**config.mk**
```make
export PLATFORM = ihp-sg13g2
export DESIGN_NAME = lc4_ss_dispatch
export DESIGN_NICKNAME = d
export VERILOG_FILES = /design/src/rtl/lc4_ss_pkg.sv /design/src/rtl/lc4_ss_hazard.sv /design/src/rtl/lc4_ss_dispatch.sv
export SDC_FILE = /design/constraint.sdc
export NUM_CORES = 1
export LEC_CHECK = 0
export BUFFER_PORTS_ARGS = -buffer_cell sg13g2_buf_1
export CAP_MARGIN = 30
export CORE_MARGIN = 17
export CORE_UTILIZATION = 45
export CTS_CLUSTER_DIAMETER = 100
export DETAILED_ROUTE_END_ITERATION = 12
export PLACE_DENSITY = 0.72
export SLEW_MARGIN = 20
export SYNTH_ARGS = -nofsm -noshare
export SYNTH_HDL_FRONTEND = slang
export SYNTH_HIERARCHICAL = 1
export SYNTH_SLANG_ARGS = --single-unit
```
**constraint.sdc**
```tcl
create_clock -name clk -period 10.15 [get_ports clk]
set_input_delay 2.03 -clock clk [delete_from_list [all_inputs] [get_ports clk]]
set_output_delay 2.03 -clock clk [all_outputs]
set_load 0.005 [all_outputs]
```
**src/rtl/lc4_ss_pkg.sv**
```systemverilog
// Shared micro-op type, stall codes and dependence helpers for the two-wide LC4 dispatch stage.
package lc4_ss_pkg;

   typedef struct packed {
      logic [15:0] insn;
      logic [15:0] pc;
      logic [2:0]  rs;
      logic        rs_re;
      logic [2:0]  rt;
      logic        rt_re;
      logic [2:0]  rd;
      logic        rd_we;
      logic        is_load;
      logic        is_store;
      logic        is_ctrl;
   } lc4_uop_t;

   localparam logic [1:0] STALL_NONE  = 2'd0;
   localparam logic [1:0] STALL_EMPTY = 2'd1;
   localparam logic [1:0] STALL_LTU   = 2'd2;
   localparam logic [1:0] STALL_SPLIT = 2'd3;

   // A store's rt is its data operand, which is bypassed later in M, so an rt-only match is not a hazard.
   function automatic logic dep(input lc4_uop_t u, input lc4_uop_t p);
      logic rs_hit;
      logic rt_hit;
      rs_hit = u.rs_re && (u.rs == p.rd);
      rt_hit = u.rt_re && (u.rt == p.rd) && !u.is_store;
      return p.rd_we && (rs_hit || rt_hit);
   endfunction

   function automatic logic is_mem(input lc4_uop_t u);
      return u.is_load || u.is_store;
   endfunction

endpackage

```
**src/rtl/lc4_ss_hazard.sv**
```systemverilog
// Combinational issue decision: how many of S0/S1 go to X this cycle, plus per-pipe stall codes.
// Zero latency; a hazard on S0 blocks S1 so issue stays strictly in order.
module lc4_ss_hazard
   import lc4_ss_pkg::*;
(
   input  lc4_uop_t   s0,
   input  logic       s0_vld,
   input  lc4_uop_t   s1,
   input  logic       s1_vld,
   input  lc4_uop_t   x_a,
   input  logic       x_vld_a,
   input  lc4_uop_t   x_b,
   input  logic       x_vld_b,
   output logic [1:0] issue_cnt,
   output logic [1:0] stall_a,
   output logic [1:0] stall_b
);

   logic lu0;
   logic lu1;
   logic split;
   logic unused_fields;

   assign lu0 = (x_vld_a && x_a.is_load && dep(s0, x_a)) ||
                (x_vld_b && x_b.is_load && dep(s0, x_b));
   assign lu1 = (x_vld_a && x_a.is_load && dep(s1, x_a)) ||
                (x_vld_b && x_b.is_load && dep(s1, x_b));

   // Any of these keeps S1 behind; it becomes S0 next cycle and issues down pipe A.
   assign split = !s1_vld || dep(s1, s0) || (is_mem(s0) && is_mem(s1)) ||
                  s0.is_ctrl || lu1;

   always_comb begin
      issue_cnt = 2'd0;
      stall_a   = STALL_NONE;
      stall_b   = STALL_SPLIT;
      if (!s0_vld) begin
         stall_a = STALL_EMPTY;
         stall_b = STALL_EMPTY;
      end else if (lu0) begin
         stall_a = STALL_LTU;
         stall_b = STALL_LTU;
      end else if (split) begin
         issue_cnt = 2'd1;
         if (!s1_vld)
            stall_b = STALL_EMPTY;
         else if (lu1)
            stall_b = STALL_LTU;
         else
            stall_b = STALL_SPLIT;
      end else begin
         issue_cnt = 2'd2;
         stall_b   = STALL_NONE;
      end
   end

   assign unused_fields = ^{s0.insn, s0.pc, s1.insn, s1.pc, s1.rd, s1.rd_we, s1.is_ctrl,
                            x_a.insn, x_a.pc, x_a.rs, x_a.rs_re, x_a.rt, x_a.rt_re,
                            x_a.is_store, x_a.is_ctrl,
                            x_b.insn, x_b.pc, x_b.rs, x_b.rs_re, x_b.rt, x_b.rt_re,
                            x_b.is_store, x_b.is_ctrl};

endmodule

```
**src/rtl/lc4_ss_dispatch.sv**
```systemverilog
// Two-wide dispatch: 2-entry in-order buffer feeding the A/B execute latch; fetch->X is two edges.
// Backpressure via o_fd_accept (0-2 uops taken per cycle); gwe=0 freezes everything, flush empties it.
module lc4_ss_dispatch
   import lc4_ss_pkg::*;
(
   input  logic       clk,
   input  logic       rst,
   input  logic       gwe,
   input  logic       i_flush,
   input  logic [1:0] i_fd_valid,
   input  lc4_uop_t   i_fd_uop0,
   input  lc4_uop_t   i_fd_uop1,
   output logic [1:0] o_fd_accept,
   output logic [2:0] o_rs_A,
   output logic [2:0] o_rt_A,
   output logic [2:0] o_rs_B,
   output logic [2:0] o_rt_B,
   output lc4_uop_t   o_x_uop_A,
   output lc4_uop_t   o_x_uop_B,
   output logic       o_x_valid_A,
   output logic       o_x_valid_B,
   output logic [1:0] o_x_stall_A,
   output logic [1:0] o_x_stall_B
);

   lc4_uop_t   s0;
   lc4_uop_t   s1;
   logic       s0_vld;
   logic       s1_vld;

   logic [1:0] issue_cnt;
   logic [1:0] stall_a;
   logic [1:0] stall_b;

   logic [1:0] n_vld;
   logic [1:0] n_surv;
   logic [1:0] n_free;
   logic [1:0] n_fetch;
   logic [1:0] n_take;
   logic [1:0] n_total;
   lc4_uop_t   nxt_s0;
   lc4_uop_t   nxt_s1;

   lc4_ss_hazard u_hazard (
      .s0        (s0),
      .s0_vld    (s0_vld),
      .s1        (s1),
      .s1_vld    (s1_vld),
      .x_a       (o_x_uop_A),
      .x_vld_a   (o_x_valid_A),
      .x_b       (o_x_uop_B),
      .x_vld_b   (o_x_valid_B),
      .issue_cnt (issue_cnt),
      .stall_a   (stall_a),
      .stall_b   (stall_b)
   );

   assign o_rs_A = s0.rs;
   assign o_rt_A = s0.rt;
   assign o_rs_B = s1.rs;
   assign o_rt_B = s1.rt;

   assign n_vld   = {1'b0, s0_vld} + {1'b0, s1_vld};
   assign n_surv  = n_vld - issue_cnt;
   assign n_free  = 2'd2 - n_surv;
   assign n_fetch = {1'b0, i_fd_valid[0]} + {1'b0, i_fd_valid[1]};
   assign n_take  = (n_fetch < n_free) ? n_fetch : n_free;
   assign n_total = n_surv + n_take;

   assign o_fd_accept = (gwe && !i_flush) ? n_take : 2'd0;

   // Survivors keep their order at the front; accepted fetch uops fill in behind them.
   always_comb begin
      nxt_s0 = i_fd_uop0;
      nxt_s1 = i_fd_uop1;
      if (n_surv == 2'd2) begin
         nxt_s0 = s0;
         nxt_s1 = s1;
      end else if (n_surv == 2'd1) begin
         nxt_s0 = (issue_cnt == 2'd0) ? s0 : s1;
         nxt_s1 = i_fd_uop0;
      end
   end

   always_ff @(posedge clk or posedge rst) begin
      if (rst) begin
         s0          <= '0;
         s1          <= '0;
         s0_vld      <= 1'b0;
         s1_vld      <= 1'b0;
         o_x_uop_A   <= '0;
         o_x_uop_B   <= '0;
         o_x_valid_A <= 1'b0;
         o_x_valid_B <= 1'b0;
         o_x_stall_A <= STALL_EMPTY;
         o_x_stall_B <= STALL_EMPTY;
      end else if (gwe) begin
         if (i_flush) begin
            s0_vld      <= 1'b0;
            s1_vld      <= 1'b0;
            o_x_uop_A   <= '0;
            o_x_uop_B   <= '0;
            o_x_valid_A <= 1'b0;
            o_x_valid_B <= 1'b0;
            o_x_stall_A <= STALL_SPLIT;
            o_x_stall_B <= STALL_SPLIT;
         end else begin
            s0          <= nxt_s0;
            s1          <= nxt_s1;
            s0_vld      <= (n_total >= 2'd1);
            s1_vld      <= (n_total == 2'd2);
            o_x_uop_A   <= (issue_cnt >= 2'd1) ? s0 : '0;
            o_x_uop_B   <= (issue_cnt == 2'd2) ? s1 : '0;
            o_x_valid_A <= (issue_cnt >= 2'd1);
            o_x_valid_B <= (issue_cnt == 2'd2);
            o_x_stall_A <= stall_a;
            o_x_stall_B <= stall_b;
         end
      end
   end

endmodule

```
* Word level (Yosys, flattened, before mapping)
Cells that the tools add are included.
** Operators by class
- $add $sub $neg :: 5
- Multiply operators :: 0
- Div/mod/pow operators :: 0
- Magnitude comparators :: 3
- Eq/ne operators :: 15
- Shift-type cells :: 0
- Muxes and demuxes :: 25
- Bitwise logic cells :: 2
- Reductions and logical operators :: 48
** Operator list (count)
- $mux 47 :: 7
- $eq 3x3->1 :: 10
- $logic_and 1x1->1 :: 28
- $mux 2 :: 13
- $logic_or 1x1->1 :: 13
- $eq 2x2->1 const B :: 3
- $mux 1 :: 5
- $add 1x1->2 :: 2
- $ge 2x1->1 const B :: 2
- $logic_not 1->1 :: 4
- $reduce_and 4->1 :: 1
- $reduce_and 3->1 :: 1
- $add 2x2->2 :: 1
- $eq 2x1->1 const B :: 1
- $logic_not 2->1 :: 1
- $lt 2x2->1 :: 1
- $ne 2x2->1 const B :: 1
- $not 1->1 :: 2
- $sub 2x2->2 :: 1
- $sub 2x2->2 const A :: 1
** Word-level totals
- Flip-flop bits (word level) :: 196
- Latch bits :: 0
- Bits in writable memories :: 0
- Memory bits (read-only) :: 0
- Bits of input ports :: 100
- Output and inout port bits :: 114
- Word-level logic and storage cells :: 148
- Memories :: 0

* Longest topological paths before layout
Gate-level depths: netlist of the first run.
- Word-level depth :: 19
- Gate-level depth with buffers :: 14
- Mapped depth without buffers :: 10

* By module
The synthesis of the first run kept the hierarchy.
** Modules (own cells, without submodules)
- lc4_ss_dispatch :: instances 1, cells each 696, area an instance 15932.2 µm², seq. area each 9601.8 µm²
- lc4_ss_hazard :: instances 1, cells each 70, area an instance 829.2 µm², seq. area each 0.0 µm²

* Worst setup path after synthesis of the first run
OpenSTA, ideal clock, no wires.
- Kind :: input-to-output
- From :: input port gwe
- To :: output port o_fd_accept[0]
- Arrival time :: 2.751 ns
- Required time :: 8.120 ns
- Slack :: 5.369 ns
- Stages on the path :: 8
- Buffers on the path :: 4
- Cells stage by stage :: buf_2 -> nand2b_1 -> buf_2 -> a21oi_2 -> nand2_2 -> buf_8 -> buf_8 -> nor3_1
** On the way
- Word-level cells in the longest chain between the ends :: 2
** Ends and longest elaborated chain
- start: declaration :: RTL line lc4_ss_dispatch.sv:8 : input logic gwe,
- $logic_and 1x1->1 :: RTL line lc4_ss_dispatch.sv:70 : assign o_fd_accept = (gwe && !i_flush) ? n_take : 2'd0;
- $mux 2 :: RTL line lc4_ss_dispatch.sv:70
- end: declaration :: RTL line lc4_ss_dispatch.sv:13 : output logic [1:0] o_fd_accept,
No other way between the ends.

* Worst setup path after layout of the first run
Ends and elaborated chain as after synthesis.

==> results of run 1 <==
-- cells by family (layout without fill, tap and decap cells) --
kind of cell | Yosys count | in the layout | synth area share, %
AO/OA/AOI/OAI | 123 | 123 | 7.90
AND/OR/NAND/NOR | 56 | 56 | 3.15
buffers and inverters | 167 | 467 | 8.15
multiplexers | 190 | 190 | 20.6
XOR/XNOR | 34 | 34 | 2.94
flip-flops | 196 | 196 | 57.3
-- layer usage --
layer	global-route usage (%)	up-vias
Metal5	0	-
Metal3	13.4	73
Metal1	-	3406
Metal4	0	4
Metal2	20.9	3012
-- through the flow --
step	instance area [um2]	instances	power, mW	worst slack, ns
2_1_floorplan	16800	766	2.06	4.59
3_3_place_gp	18200	1013	2.14	5.31
3_5_place_dp	18200	1013	2.16	5.30
4_1_cts	19700	1066	2.87	5.30
5_1_grt	19700	1066	2.97	5.20
6_report	19700	1066	2.85	5.29
-- worst max path at each step --
stage	startpoint	endpoint
2_1_floorplan	rst	o_rs_A[0]$_DFFE_PP0P_
3_3_place_gp	gwe	o_fd_accept[0]
3_5_place_dp	gwe	o_fd_accept[0]
4_1_cts	gwe	o_fd_accept[0]
5_1_grt	gwe	o_fd_accept[0]
6_report	gwe	o_fd_accept[0]
-- state kept, by name, indices dropped and copies added, names as in the netlist --
name,count
o_rs_A,3
o_rs_B,3
o_rt_A,3
o_rt_B,3
o_x_stall_A,2
o_x_stall_B,2
o_x_uop_A,47
o_x_uop_B,47
o_x_valid_A,1
o_x_valid_B,1
s0,41
s0_vld,1
s1,41
s1_vld,1
-- worst register-to-register path, stage delays in order (launching register included) --
cell and delay, ns:
sg13g2_dfrbpq_1 0.30, sg13g2_xnor2_1 0.14, sg13g2_nand4_1 0.14, sg13g2_a21oi_1 0.17, sg13g2_nor4_2 0.10, sg13g2_nor4_1 0.19
sg13g2_buf_1 0.24, sg13g2_nor2_2 0.12, sg13g2_nand2_1 0.05, sg13g2_nand3_1 0.31, sg13g2_buf_1 0.25, sg13g2_buf_1 0.21
sg13g2_buf_1 0.19, sg13g2_buf_1 0.17, sg13g2_buf_1 0.15, sg13g2_buf_1 0.20, sg13g2_mux2_1 0.17, sg13g2_mux2_1 0.12
-- synth_stat cells (2+ instances only) --
library cell,instances
sg13g2_and2_1,3
sg13g2_dfrbpq_1,196
sg13g2_buf_4,9
sg13g2_a21oi_1,9
sg13g2_a22oi_1,96
sg13g2_nor2_1,8
sg13g2_nand4_1,10
sg13g2_buf_2,9
sg13g2_nand3_1,7
sg13g2_o21ai_1,9
sg13g2_a221oi_1,2
sg13g2_inv_1,107
sg13g2_nor2b_1,6
sg13g2_mux2_1,190
sg13g2_buf_8,14
sg13g2_nand2_1,10
sg13g2_xnor2_1,32
sg13g2_buf_1,27
sg13g2_xor2_1,2
sg13g2_nand2_2,2
sg13g2_nand2b_1,2
sg13g2_a21o_1,6
-- power by group --
group / internal, mW / switching [mW]
logic: 0.382 / 0.258
clock network: 0.469 / 0.234
registers: 1.37 / 0.133
-- cell type report --
class	count	area, um2
fillers	1910	16600
flip-flops and latches	196	9600
multi-input cells	403	5800
repair buffers	307	2230
clock buffers	49	1500
inverters	107	582
clock inverters	4	21.8
==> run summary, run 1 <==
The flow ran to the end, but the final reports show violations. The final reports fail on max-fanout violations. The highest-delay cell along the critical path was sg13g2_nand2b_1. The core region is 0.0364 mm2. Counting stages on the worst path, the most repeated cell is sg13g2_buf_1. TritonCTS created 49 clock buffers. The hold violation count in the final report is 0, and the depth of the worst register-to-register path is 17. The number of global-route vias before repair was 6,996.

In this run the clock root is driven by a sg13g2_buf_8. The logs give 5 for the number of H-tree levels and 32 for the number of distinct standard cells referenced by the synthesized netlist. The run gives 14.6 mm as the routed wire length on Metal3.

After detailed routing, the number of vias per cell comes to 6.09. The run gives 1,164 as the layout net count. The overall die height came out at 227 um. The placer's final routability congestion estimate was 0.532.

The proportion of synthesized chip area in sequential cells is 57.3%, and the max-fanout violation count is 1. The top cell types in the final layout, fill and taps aside, are sg13g2_buf_1 (307), sg13g2_dfrbpq_1 (196), sg13g2_mux2_1 (190). For this run, the total global-route usage over all layers was measured as 8.38%.

The signal on the critical path passes through buf_1 > nand2b_1 > a21oi_2 > nand2_2 > nor3_1 > buf_1. The amount of wire on Metal4 after detailed routing came out at 324 um. STA puts the critical path data arrival time at 2.83 ns.

The min-delay analysis places its worst path in the category flop to flop. At the pin with the least slew margin, the transition time is 0.351 ns. The count of cells along the worst hold path works out to 2. For the post-detailed-route count of antenna-violating nets, the log shows 0. Wires add up to 32.8 mm. The worst setup path is captured at an output port. Across the run, the number of max-cap violations was 0. Counting flops and latches in the post-synthesis netlist gives 196. In this run, post-CTS hold repair placed 0 buffers.

By area the synthesized netlist is led by sg13g2_dfrbpq_1 (57%), sg13g2_mux2_1 (21%), sg13g2_a22oi_1 (6.2%). For the final routed database, the setup TNS stands at 0 ns. The highest metal layer with signal wires was Metal5. First-iteration detailed-routing DRC count: 301. Dividing total power by cell area gives a power density of 144 mW/mm2. In this run the worst path has a maximum fanout of 8. Averaged over all synthesized cells, the footprint is 21.9 um2. The sum of overflow across all layers after global routing was 0; the number of inserted diodes was 0. Of the post-synthesis cell area, the dominant cell type holds 57.3%.

Data on the critical path is required at its endpoint by 8.12 ns. Full die area: 0.0515 mm2. The first global-routing pass estimated 50.0 mm of wire. Counting every net in the synthesized netlist gives 866. The worst-case IR drop observed on VDD is 1.51 mV. Signed area change from the synthesized netlist to the final layout: 17.7%. The most common cell after layout, fill and taps aside is sg13g2_buf_1. The detailed router placed 6,495 vias in this run.

The number of well-tap cells placed was 0; the die span in x was 227 um. For this run, the number of Yosys warnings is 4. The number of setup violations in the final report is 0. Counting along the longest clock path gives a buffer depth of 3.

After detailed routing, the average wire length per cell comes to 30.8 um. The worst hold path begins at o_x_stall_A[0]$_DFFE_PP1P_. Subtracting the final worst setup slack from the clock period gives 4.86 ns. Clock latency on the worst-skew pair, taken at its later pin, is 0.39 ns.

In this run the static leakage power is 1170 nW. After floorplanning, the core was divided into 50 placement rows. The initial utilization of the core area, before any placement, comes to 46.1%. The layout cell share with drive strength beyond 1 is 5.25%. After detailed routing, the number of remaining DRC violations is 0.

The critical path contains buffers and inverters numbering 2 combined. Register clock-pin slew on the reported worst setup and hold paths: 0.03 ns. The worst register-to-register path ends at s0[42]$_DFFE_PP0P_. Counting every instance in the synthesized netlist gives 766.

For the worst slew margin relative to its limit, the log shows 86.0%. Setup repair after global routing left no endpoint under its margin. Category of the most critical setup path: input port to output port. The core utilization of the finished layout is 54.2%. The logs give 0.0259 ns for the setup skew after layout and 0.0168 mm2 for the post-synth design cell area. For flop-to-flop paths, the worst setup slack is 6.80 ns. On the worst path, the slowest cell contributes a delay of 0.25 ns.

Pin placement for this block handled 214 I/O pins. In this design, the largest share of critical-path delay is due to simple AND/OR/NAND/NOR gates. For this run, the detailed router's first-pass iteration total came to 4. The run gives 0.288 ns as the worst hold slack after final layout. The portion of the clock cycle consumed by the worst path in the final layout came out at 47.9%. Entering global routing, the biggest net connects 17 pins.

Post-CTS resize count: 0. CTS saw 196 sinks. The count of buffers added on input and output ports is 213. Timing would allow up to 0.206 GHz.

In this run the post-CTS setup repair buffer count came out at 0. The placed wire-length estimate after detailed placement is 26.0 mm. The startpoint identified for the worst register-to-register timing path is o_rt_B[1]$_DFFE_PP0P_. The final max-slew violation count is 0. The worst setup path is launched from an input port.

The number of antenna violations at the first check in global routing was 0. Among all flip-flop cells after synthesis, the most frequent one is sg13g2_dfrbpq_1. For hold timing, the worst endpoint is o_x_stall_A[0]$_DFFE_PP1P_.

The detailed router put a total of 17.9 mm of wire on Metal2. The count of cell instances traversed by the critical path was 6. Cell type with the highest aggregate area in the netlist: sg13g2_dfrbpq_1. TritonCTS built the clock tree.
No activity file was read; power rests on OpenSTA's default activity.
==> inputs of run 2 (changes only) <==
Settings changed: PLACE_DENSITY 0.72 to 0.75.
Clock period 10.15 ns to 3.9 ns, I/O delays scaled along.
==> run 2 against run 1 <==
The flow still finishes with violations (max-fanout violations). Sequential power grew to 2.6 times the previous value. Cell count grew 0.28%. Sequential share of layout area shrank 0.067 points. First-iteration DRC count rose by 6.6%. Design area increased by 0.14%. Register-to-register slack got worse by 6.2 ns. Core utilization is 0.075 points higher. Worst hold slack better by 0.0060 ns. Largest cell class unchanged.
==> run summary, run 2 (same netlist as run 1, synthesis figures left out) <==
The layout cell share with drive strength beyond 1 is 5.52% (was 5.25%). The sum of overflow across all layers after global routing is 0 (unchanged). The max-capacitance violation count was 0 (unchanged). The hold-fix buffer count after cts was 0 (unchanged); the leakage component of the power was 1170 nW (about the same). The most common cell after layout, fill and taps aside was sg13g2_buf_1 (unchanged).

The logs give 0 ns (unchanged) for the sum of negative setup slack and 34.4 mm (was 32.8 mm) for the total routed wirelength. The number of clock sinks is 196 (unchanged). The logs give 214 (unchanged) for the number of primary I/O pins and 0 (unchanged) for the post-CTS setup repair buffer count. The run gives 1 (unchanged) as the max-fanout violation count. For the CTS buffer count, the log shows 49 (unchanged). Worst hold path startpoint: o_x_stall_B[0]$_DFFE_PP1P_ (was o_x_stall_A[0]$_DFFE_PP1P_). The tools report the number of inserted diodes as 0 (unchanged). For the total instance count after detailed placement, the log shows 1,016 (was 1,013). The global-route wire length before repair is 52.9 mm (was 50.0 mm). After layout, the worst path uses 92.9% of the clock period.

The run gives 1,069 (was 1,066) as the post-layout instance count excluding filler cells. Biggest regs: o_x_uop_A x47, o_x_uop_B x47 (unchanged). The overall die height works out to 227 um (unchanged).

The setup skew after layout is 0.00616 ns (was 0.0259 ns). Leading cell types in the layout, fill and taps excluded: sg13g2_buf_1 (308), sg13g2_dfrbpq_1 (196), sg13g2_mux2_1 (190) (was sg13g2_buf_1 (307), sg13g2_dfrbpq_1 (196), sg13g2_mux2_1 (190)). The logs give 0.0515 mm2 (unchanged) for the full die area and 0 (unchanged) for the number of remaining DRC errors.

The post-detailed-route count of antenna-violating nets was 0 (unchanged); the first-iteration detailed-routing DRC count was 321 (was 301). Setup repair after global routing left no endpoint under its margin. The logs give 0.554 (was 0.532) for the placer's final routability congestion estimate and 0 (unchanged) for the number of well-tap cells placed.

The wire length per cell after detailed routing was 32.2 um (was 30.8 um). The endpoint type of the worst setup path was an output port (unchanged). The logs give 50 (unchanged) for the number of rows in the core area and 7,181 (was 6,996) for the number of global-route vias before repair.

The cell at the root of the clock tree was sg13g2_buf_8 (unchanged). The vias per cell came out at 6.20 (was 6.09). The highest ir drop seen on vdd is 11.0 mV (was 1.51 mV). Beginning of the critical path: o_rt_B[0]$_DFFE_PP0P_ (was gwe). The die span in x came out at 227 um (unchanged). The worst slew margin relative to its limit is 71.6% (was 86.0%). The startpoint of the worst-slack reg-to-reg timing path was o_rt_B[0]$_DFFE_PP0P_ (was o_rt_B[1]$_DFFE_PP0P_). The signed area change from the synthesized netlist to the final layout came out at 17.9% (was 17.7%).

The logs give 0 (unchanged) for the hold violation count in the final report and 5 (unchanged) for the number of H-tree levels. Number of antenna violations at the first check in global routing: 0 (unchanged). The worst hold slack after final layout was 0.294 ns (was 0.288 ns). The tools report the highest attainable clock frequency as 0.276 GHz. The number of detailed-routing iterations run before antenna repair was 4 (unchanged). The power per cell area was 376 mW/mm2 (was 144 mW/mm2); the layout net count was 1,167 (was 1,164).

The total number of vias is 6,630 (was 6,495), and the placed wire-length estimate after detailed placement is 27.3 mm (was 26.0 mm). The clock latency reported for the late side of the worst-skew pair is 0.37 ns (was 0.39 ns), and the number of port buffers is 213 (unchanged). Pre-CTS worst setup slack: 0.653 ns (was 5.30 ns). The buffer levels on the longest clock path is 3 (unchanged), and the final max-slew violation count is 0 (unchanged).

Initial core utilization: 46.1% (unchanged). The class of the worst hold path was flop to flop (unchanged). The required time of the critical path came out at 3.12 ns (was 8.12 ns). For the post-CTS resize count, the log shows 0 (unchanged). The pin slew with the least headroom to its limit is 0.713 ns (was 0.351 ns), and the minimum period implied by the final worst setup slack is 3.62 ns. Category of the most critical setup path: flop to output port (was input port to output port). Failing checks: max-fanout violations (unchanged).

TritonCTS built the clock tree. The flow ran to the end, but the final reports show violations. The worst path arrival time is 2.84 ns (was 2.83 ns), and the overall track demand over capacity in global routing is 8.85% (was 8.38%). Maximum number of pins on one net before global-route repair: 17 (unchanged). Largest fanout on the critical path: 8 (unchanged). The tools report the critical path launch point type as a flop (was an input port). For the number of setup violations in the final report, the log shows 0 (unchanged). The tools report the core box area as 0.0364 mm2 (unchanged). The register clock-pin slew on the reported worst setup and hold paths works out to 0.03 ns (about the same).

The tools report the setup slack of the critical path after layout as 0.276 ns (was 5.29 ns).
run 2: changes by cell type in the layout (fill, tap and decap cells not counted), sizes merged:
cell  before  now
buf      356  359
run 2: critical path, cell delays in order (launching register included):
cell and delay [ns]:
sg13g2_dfrbpq_1 0.28, sg13g2_xnor2_1 0.14, sg13g2_nand4_1 0.12, sg13g2_a21oi_1 0.16
sg13g2_nor4_2 0.10, sg13g2_nor4_1 0.60, sg13g2_buf_1 0.22, sg13g2_nor2_2 0.08
sg13g2_nand2_1 0.04, sg13g2_nand3_1 0.33, sg13g2_nor2_1 0.16, sg13g2_nor2b_1 0.14
sg13g2_buf_1 0.10
run 2: area by class of cell:
class / count / area [um2]
multi-input combinational: 403 / 5800
clock buffer: 49 / 1500
sequential: 196 / 9600
timing repair buffer: 310 / 2250
fill: 1918 / 16600
clock inverter: 4 / 21.8
inverter: 107 / 584
run 2: per-layer routing:
metal,global-route usage [%],vias up,share of wire [%],routed length [um]
Metal4,0.110,0,2.6,898
Metal5,0,-,0,0
Metal1,-,3423,-,-
Metal2,21.8,3086,52,17900
Metal3,14.3,121,45,15600
run 2: path summary, 6_finish.rpt:
path,cells after the start,to,slack (ns)
max,12,o_fd_accept[1],0.28
max in group asynchronous,6,o_x_uop_A[14]$_DFFE_PP0P_,2.22
max reg2reg,15,s1[42]$_DFFE_PP0P_,0.59
min reg2reg,2,o_x_stall_B[0]$_DFFE_PP1P_,0.29
min,2,o_x_stall_B[0]$_DFFE_PP1P_,0.29
min in group asynchronous,2,s1[28]$_DFFE_PP0P_,0.67
run 2: through the flow:
| step | utilization, % | cell area [um2] | power (mW) |
|---|---|---|---|
| after global placement | 50.1 | 18200 | 5.59 |
| after detailed placement | 50.1 | 18200 | 5.63 |
| after global routing | 54.3 | 19800 | 7.76 |
| final | 54.3 | 19800 | 7.44 |
| after floorplan | - | 16800 | 5.33 |
| after CTS | 54.3 | 19800 | 7.48 |
run 2: power by group:
part	switching (mW)	internal, mW
clock	0.614	1.22
combinational	0.675	1.00
sequential	0.349	3.58
==> inputs of run 3 (changes only) <==
Settings changed: BUFFER_PORTS_ARGS -buffer_cell sg13g2_buf_1 to default, DONT_BUFFER_PORTS from default to 1, PLACE_DENSITY 0.75 to 0.68.
==> run 3 against run 2 <==
The flow still finishes with violations (max-fanout violations). Global-route usage is 0.33 points lower. Highest routed layer unchanged. Design area is 8.0% lower. Critical path depth is 1 lower. Via count is 9.1% lower. Non-clock buffer count is 218 lower. Total power is 1.3% lower. Flip-flop and latch count stayed put. Critical endpoint is now o_fd_accept[0]. Worst hold slack better by 0.0011 ns. Register-to-register slack better by 0.34 ns. Clock skew is 0.0031 ns higher.
==> run summary, run 3 (same netlist as run 1, synthesis figures left out) <==
The maximum number of pins on one net before global-route repair came out at 17 (unchanged). The run finished, with violations left. For the number of remaining DRC errors, the log shows 0 (unchanged).

The pin slew with the least headroom to its limit works out to 0.382 ns (was 0.713 ns). The logs give 3 (unchanged) for the buffer levels on the longest clock path and 949 (was 1,167) for the layout net count. The vias per cell is 7.08 (was 6.20), and the number of primary I/O pins is 214 (unchanged). The portion of total power attributed to the clock network is 24.9% (was 24.7%), and the total instance count after detailed placement is 798 (was 1,016).

The run gives 0 (unchanged) as the hold-fix buffer count after cts. Number of port buffers: 0 (was 213). The core box area is 0.0364 mm2 (unchanged). The tools report the required time of the critical path as 3.12 ns (about the same).

For the total number of vias, the log shows 6,029 (was 6,630). The global-route wire length before repair is 49.8 mm (was 52.9 mm). The category of the most critical setup path was flop to output port (unchanged). The number of inserted diodes is 0 (unchanged), and the register clock-pin slew on the reported worst setup and hold paths is 0.03 ns (about the same).

The largest fanout on the critical path came out at 8 (unchanged). The highest attainable clock frequency is 0.309 GHz (was 0.276 GHz). The full die area is 0.0515 mm2 (unchanged), and the switching share of power is 22.0% (about the same). The run gives 0 (unchanged) as the post-detailed-route count of antenna-violating nets.

Class of the worst hold path: flop to flop (unchanged). For the number of detailed-routing iterations run before antenna repair, the log shows 4 (unchanged). The hold violation count in the final report came out at 0 (unchanged). The number of rows in the core area is 50 (unchanged), and the overall die height is 227 um (unchanged). Failing checks: max-fanout violations (unchanged). The final max-slew violation count came out at 0 (unchanged). The combinational share of power was 21.0% (was 22.5%); the minimum period implied by the final worst setup slack was 3.24 ns (was 3.62 ns). The CTS buffer count was 49 (unchanged). The tools report the initial core utilization as 46.1% (unchanged). The placer's final routability congestion estimate is 0.562 (was 0.554), and the number of clock sinks is 196 (unchanged). The portion of the clock cycle consumed by the worst path in the final layout was 83.0% (was 92.9%); the multi-input logic area was 0.00580 mm2 (unchanged).

The number of H-tree levels is 5 (unchanged), and the filler cell count in the final layout is 1,901 (was 1,918). The run gives 0 (unchanged) as the post-CTS resize count. The total internal power came out at 5.72 mW (was 5.80 mW). The cell at the root of the clock tree is sg13g2_buf_8 (unchanged). The highest ir drop seen on vdd is 4.34 mV (was 11.0 mV), and the wire length per cell after detailed routing is 39.6 um (was 32.2 um).

The most common cell after layout, fill and taps aside was sg13g2_dfrbpq_1 (was sg13g2_buf_1). The max-fanout violation count is 1 (unchanged). The signed area change from the synthesized netlist to the final layout was 8.43% (was 17.9%); the placed wire-length estimate after detailed placement was 26.7 mm (was 27.3 mm). Biggest regs: o_x_uop_A x47, o_x_uop_B x47 (unchanged). The logs give 6,274 (was 7,181) for the number of global-route vias before repair and 33.7 mm (was 34.4 mm) for the total routed wirelength.

The switching power is 1.62 mW (was 1.64 mW), and the overall track demand over capacity in global routing is 8.53% (was 8.85%). For the max-capacitance violation count, the log shows 0 (unchanged). Setup repair after global routing left no endpoint under its margin. The die span in x is 227 um (unchanged). The global-route Metal3 utilization was 13.7% (was 14.3%); the core utilization of the finished layout was 50.0% (was 54.3%). The clock latency reported for the late side of the worst-skew pair came out at 0.37 ns (about the same). Leading cell types in the layout, fill and taps excluded: sg13g2_dfrbpq_1 (196), sg13g2_mux2_1 (190), sg13g2_inv_1 (110) (was sg13g2_buf_1 (308), sg13g2_dfrbpq_1 (196), sg13g2_mux2_1 (190)). The Metal4 usage came out at 0.0254% (was 0.110%). Endpoint type of the worst setup path: an output port (unchanged). The power per cell area works out to 404 mW/mm2 (was 376 mW/mm2).

The run gives 286 (was 321) as the first-iteration detailed-routing DRC count. The busiest metal layer after global routing was Metal2 (unchanged). The tools report the post-CTS setup repair buffer count as 0 (unchanged). The run gives 0 (unchanged) as the number of setup violations in the final report. For the area taken by flip-flops and latches, the log shows 0.00960 mm2 (unchanged). The worst slew margin relative to its limit was 84.8% (was 71.6%). The run gives 0 (unchanged) as the number of well-tap cells placed. The critical path launch point type was a flop (unchanged).

Part of the power in registers: 54.2% (was 52.8%). The number of antenna violations at the first check in global routing is 0 (unchanged), and the leakage component of the power is 1280 nW (was 1170 nW). The tools report the sum of negative setup slack as 0 ns (unchanged). TritonCTS built the clock tree. The layout cell share with drive strength beyond 1 was 6.82% (was 5.52%); the sum of overflow across all layers after global routing was 0 (unchanged).

For the global-route track usage on Metal2, the log shows 21.2% (was 21.8%). The tools report the worst path arrival time as 2.46 ns (was 2.84 ns). Setup skew after layout: 0.00927 ns (was 0.00616 ns).

The post-layout instance count excluding filler cells was 851 (was 1,069).
[run 3: cell types whose count changed in the layout (fill, tap and decap cells not counted), sizes merged]
cell / previous run / this run
buf: 359 / 141
[run 3: worst paths after layout]
check | cells after the start | to | slack (ns) | start
min reg2reg | 2 | o_x_stall_B[0]$_DFFE_PP1P_ | 0.30 | o_x_stall_B[0]$_DFFE_PP1P_
min in group asynchronous | 1 | s1[33]$_DFFE_PP0P_ | 0.60 | rst
max reg2reg | 14 | s1[37]$_DFFE_PP0P_ | 0.93 | o_rt_B[0]$_DFFE_PP0P_
max in group asynchronous | 5 | o_x_uop_A[12]$_DFFE_PP0P_ | 2.31 | rst
min | 2 | o_x_stall_B[0]$_DFFE_PP1P_ | 0.30 | o_x_stall_B[0]$_DFFE_PP1P_
max | 11 | o_fd_accept[0] | 0.66 | o_rt_B[0]$_DFFE_PP0P_
[run 3: worst max-delay path: stages, from the launching register on]
cell and delay (ns):
sg13g2_dfrbpq_1 0.31, sg13g2_xnor2_1 0.16, sg13g2_nand4_1 0.17, sg13g2_a21oi_1 0.17
sg13g2_nor4_2 0.10, sg13g2_nor4_1 0.21, sg13g2_buf_1 0.24, sg13g2_xnor2_1 0.13
sg13g2_nor2b_1 0.11, sg13g2_a21oi_2 0.11, sg13g2_nand2_2 0.13, sg13g2_nor3_1 0.24
[run 3: routing by layer]
layer,wire length [um],vias up,part of all wire (%)
Metal1,-,2989,-
Metal2,17800,2927,53
Metal3,15200,113,45
Metal4,713,0,2.1
Metal5,0,-,0
[run 3: area by class of cell]
class                           instances  share of cell area [%]
Timing Repair Buffer                   92                    3.68
Sequential cell                       196                    52.8
Clock inverter                          4                   0.120
Multi-Input combinational cell        403                    31.9
Clock buffer                           49                    8.27
Inverter                              107                    3.21
[run 3: per-stage QoR]
stage	area [um2]	power [mW]	hold WS (ns)	setup WS (ns)
after floorplan	16800	5.33	0.268	1.22
after global placement	16700	5.47	0.288	1.13
after detailed placement	16700	5.55	0.291	0.971
after CTS	18200	7.38	0.302	0.673
after global routing	18200	7.64	0.324	0.494
final	18200	7.34	0.295	0.662
[run 3: power groups by stage]
stage | Clock [mW] | Sequential, mW | Combinational (mW)
finish | 1.83 | 3.97 | 1.54
global route | 1.94 | 4.05 | 1.66
CTS | 1.85 | 3.99 | 1.54
detailed placement | 0 | 4.01 | 1.53
global placement | 0 | 3.99 | 1.48
floorplan | 0 | 3.84 | 1.49
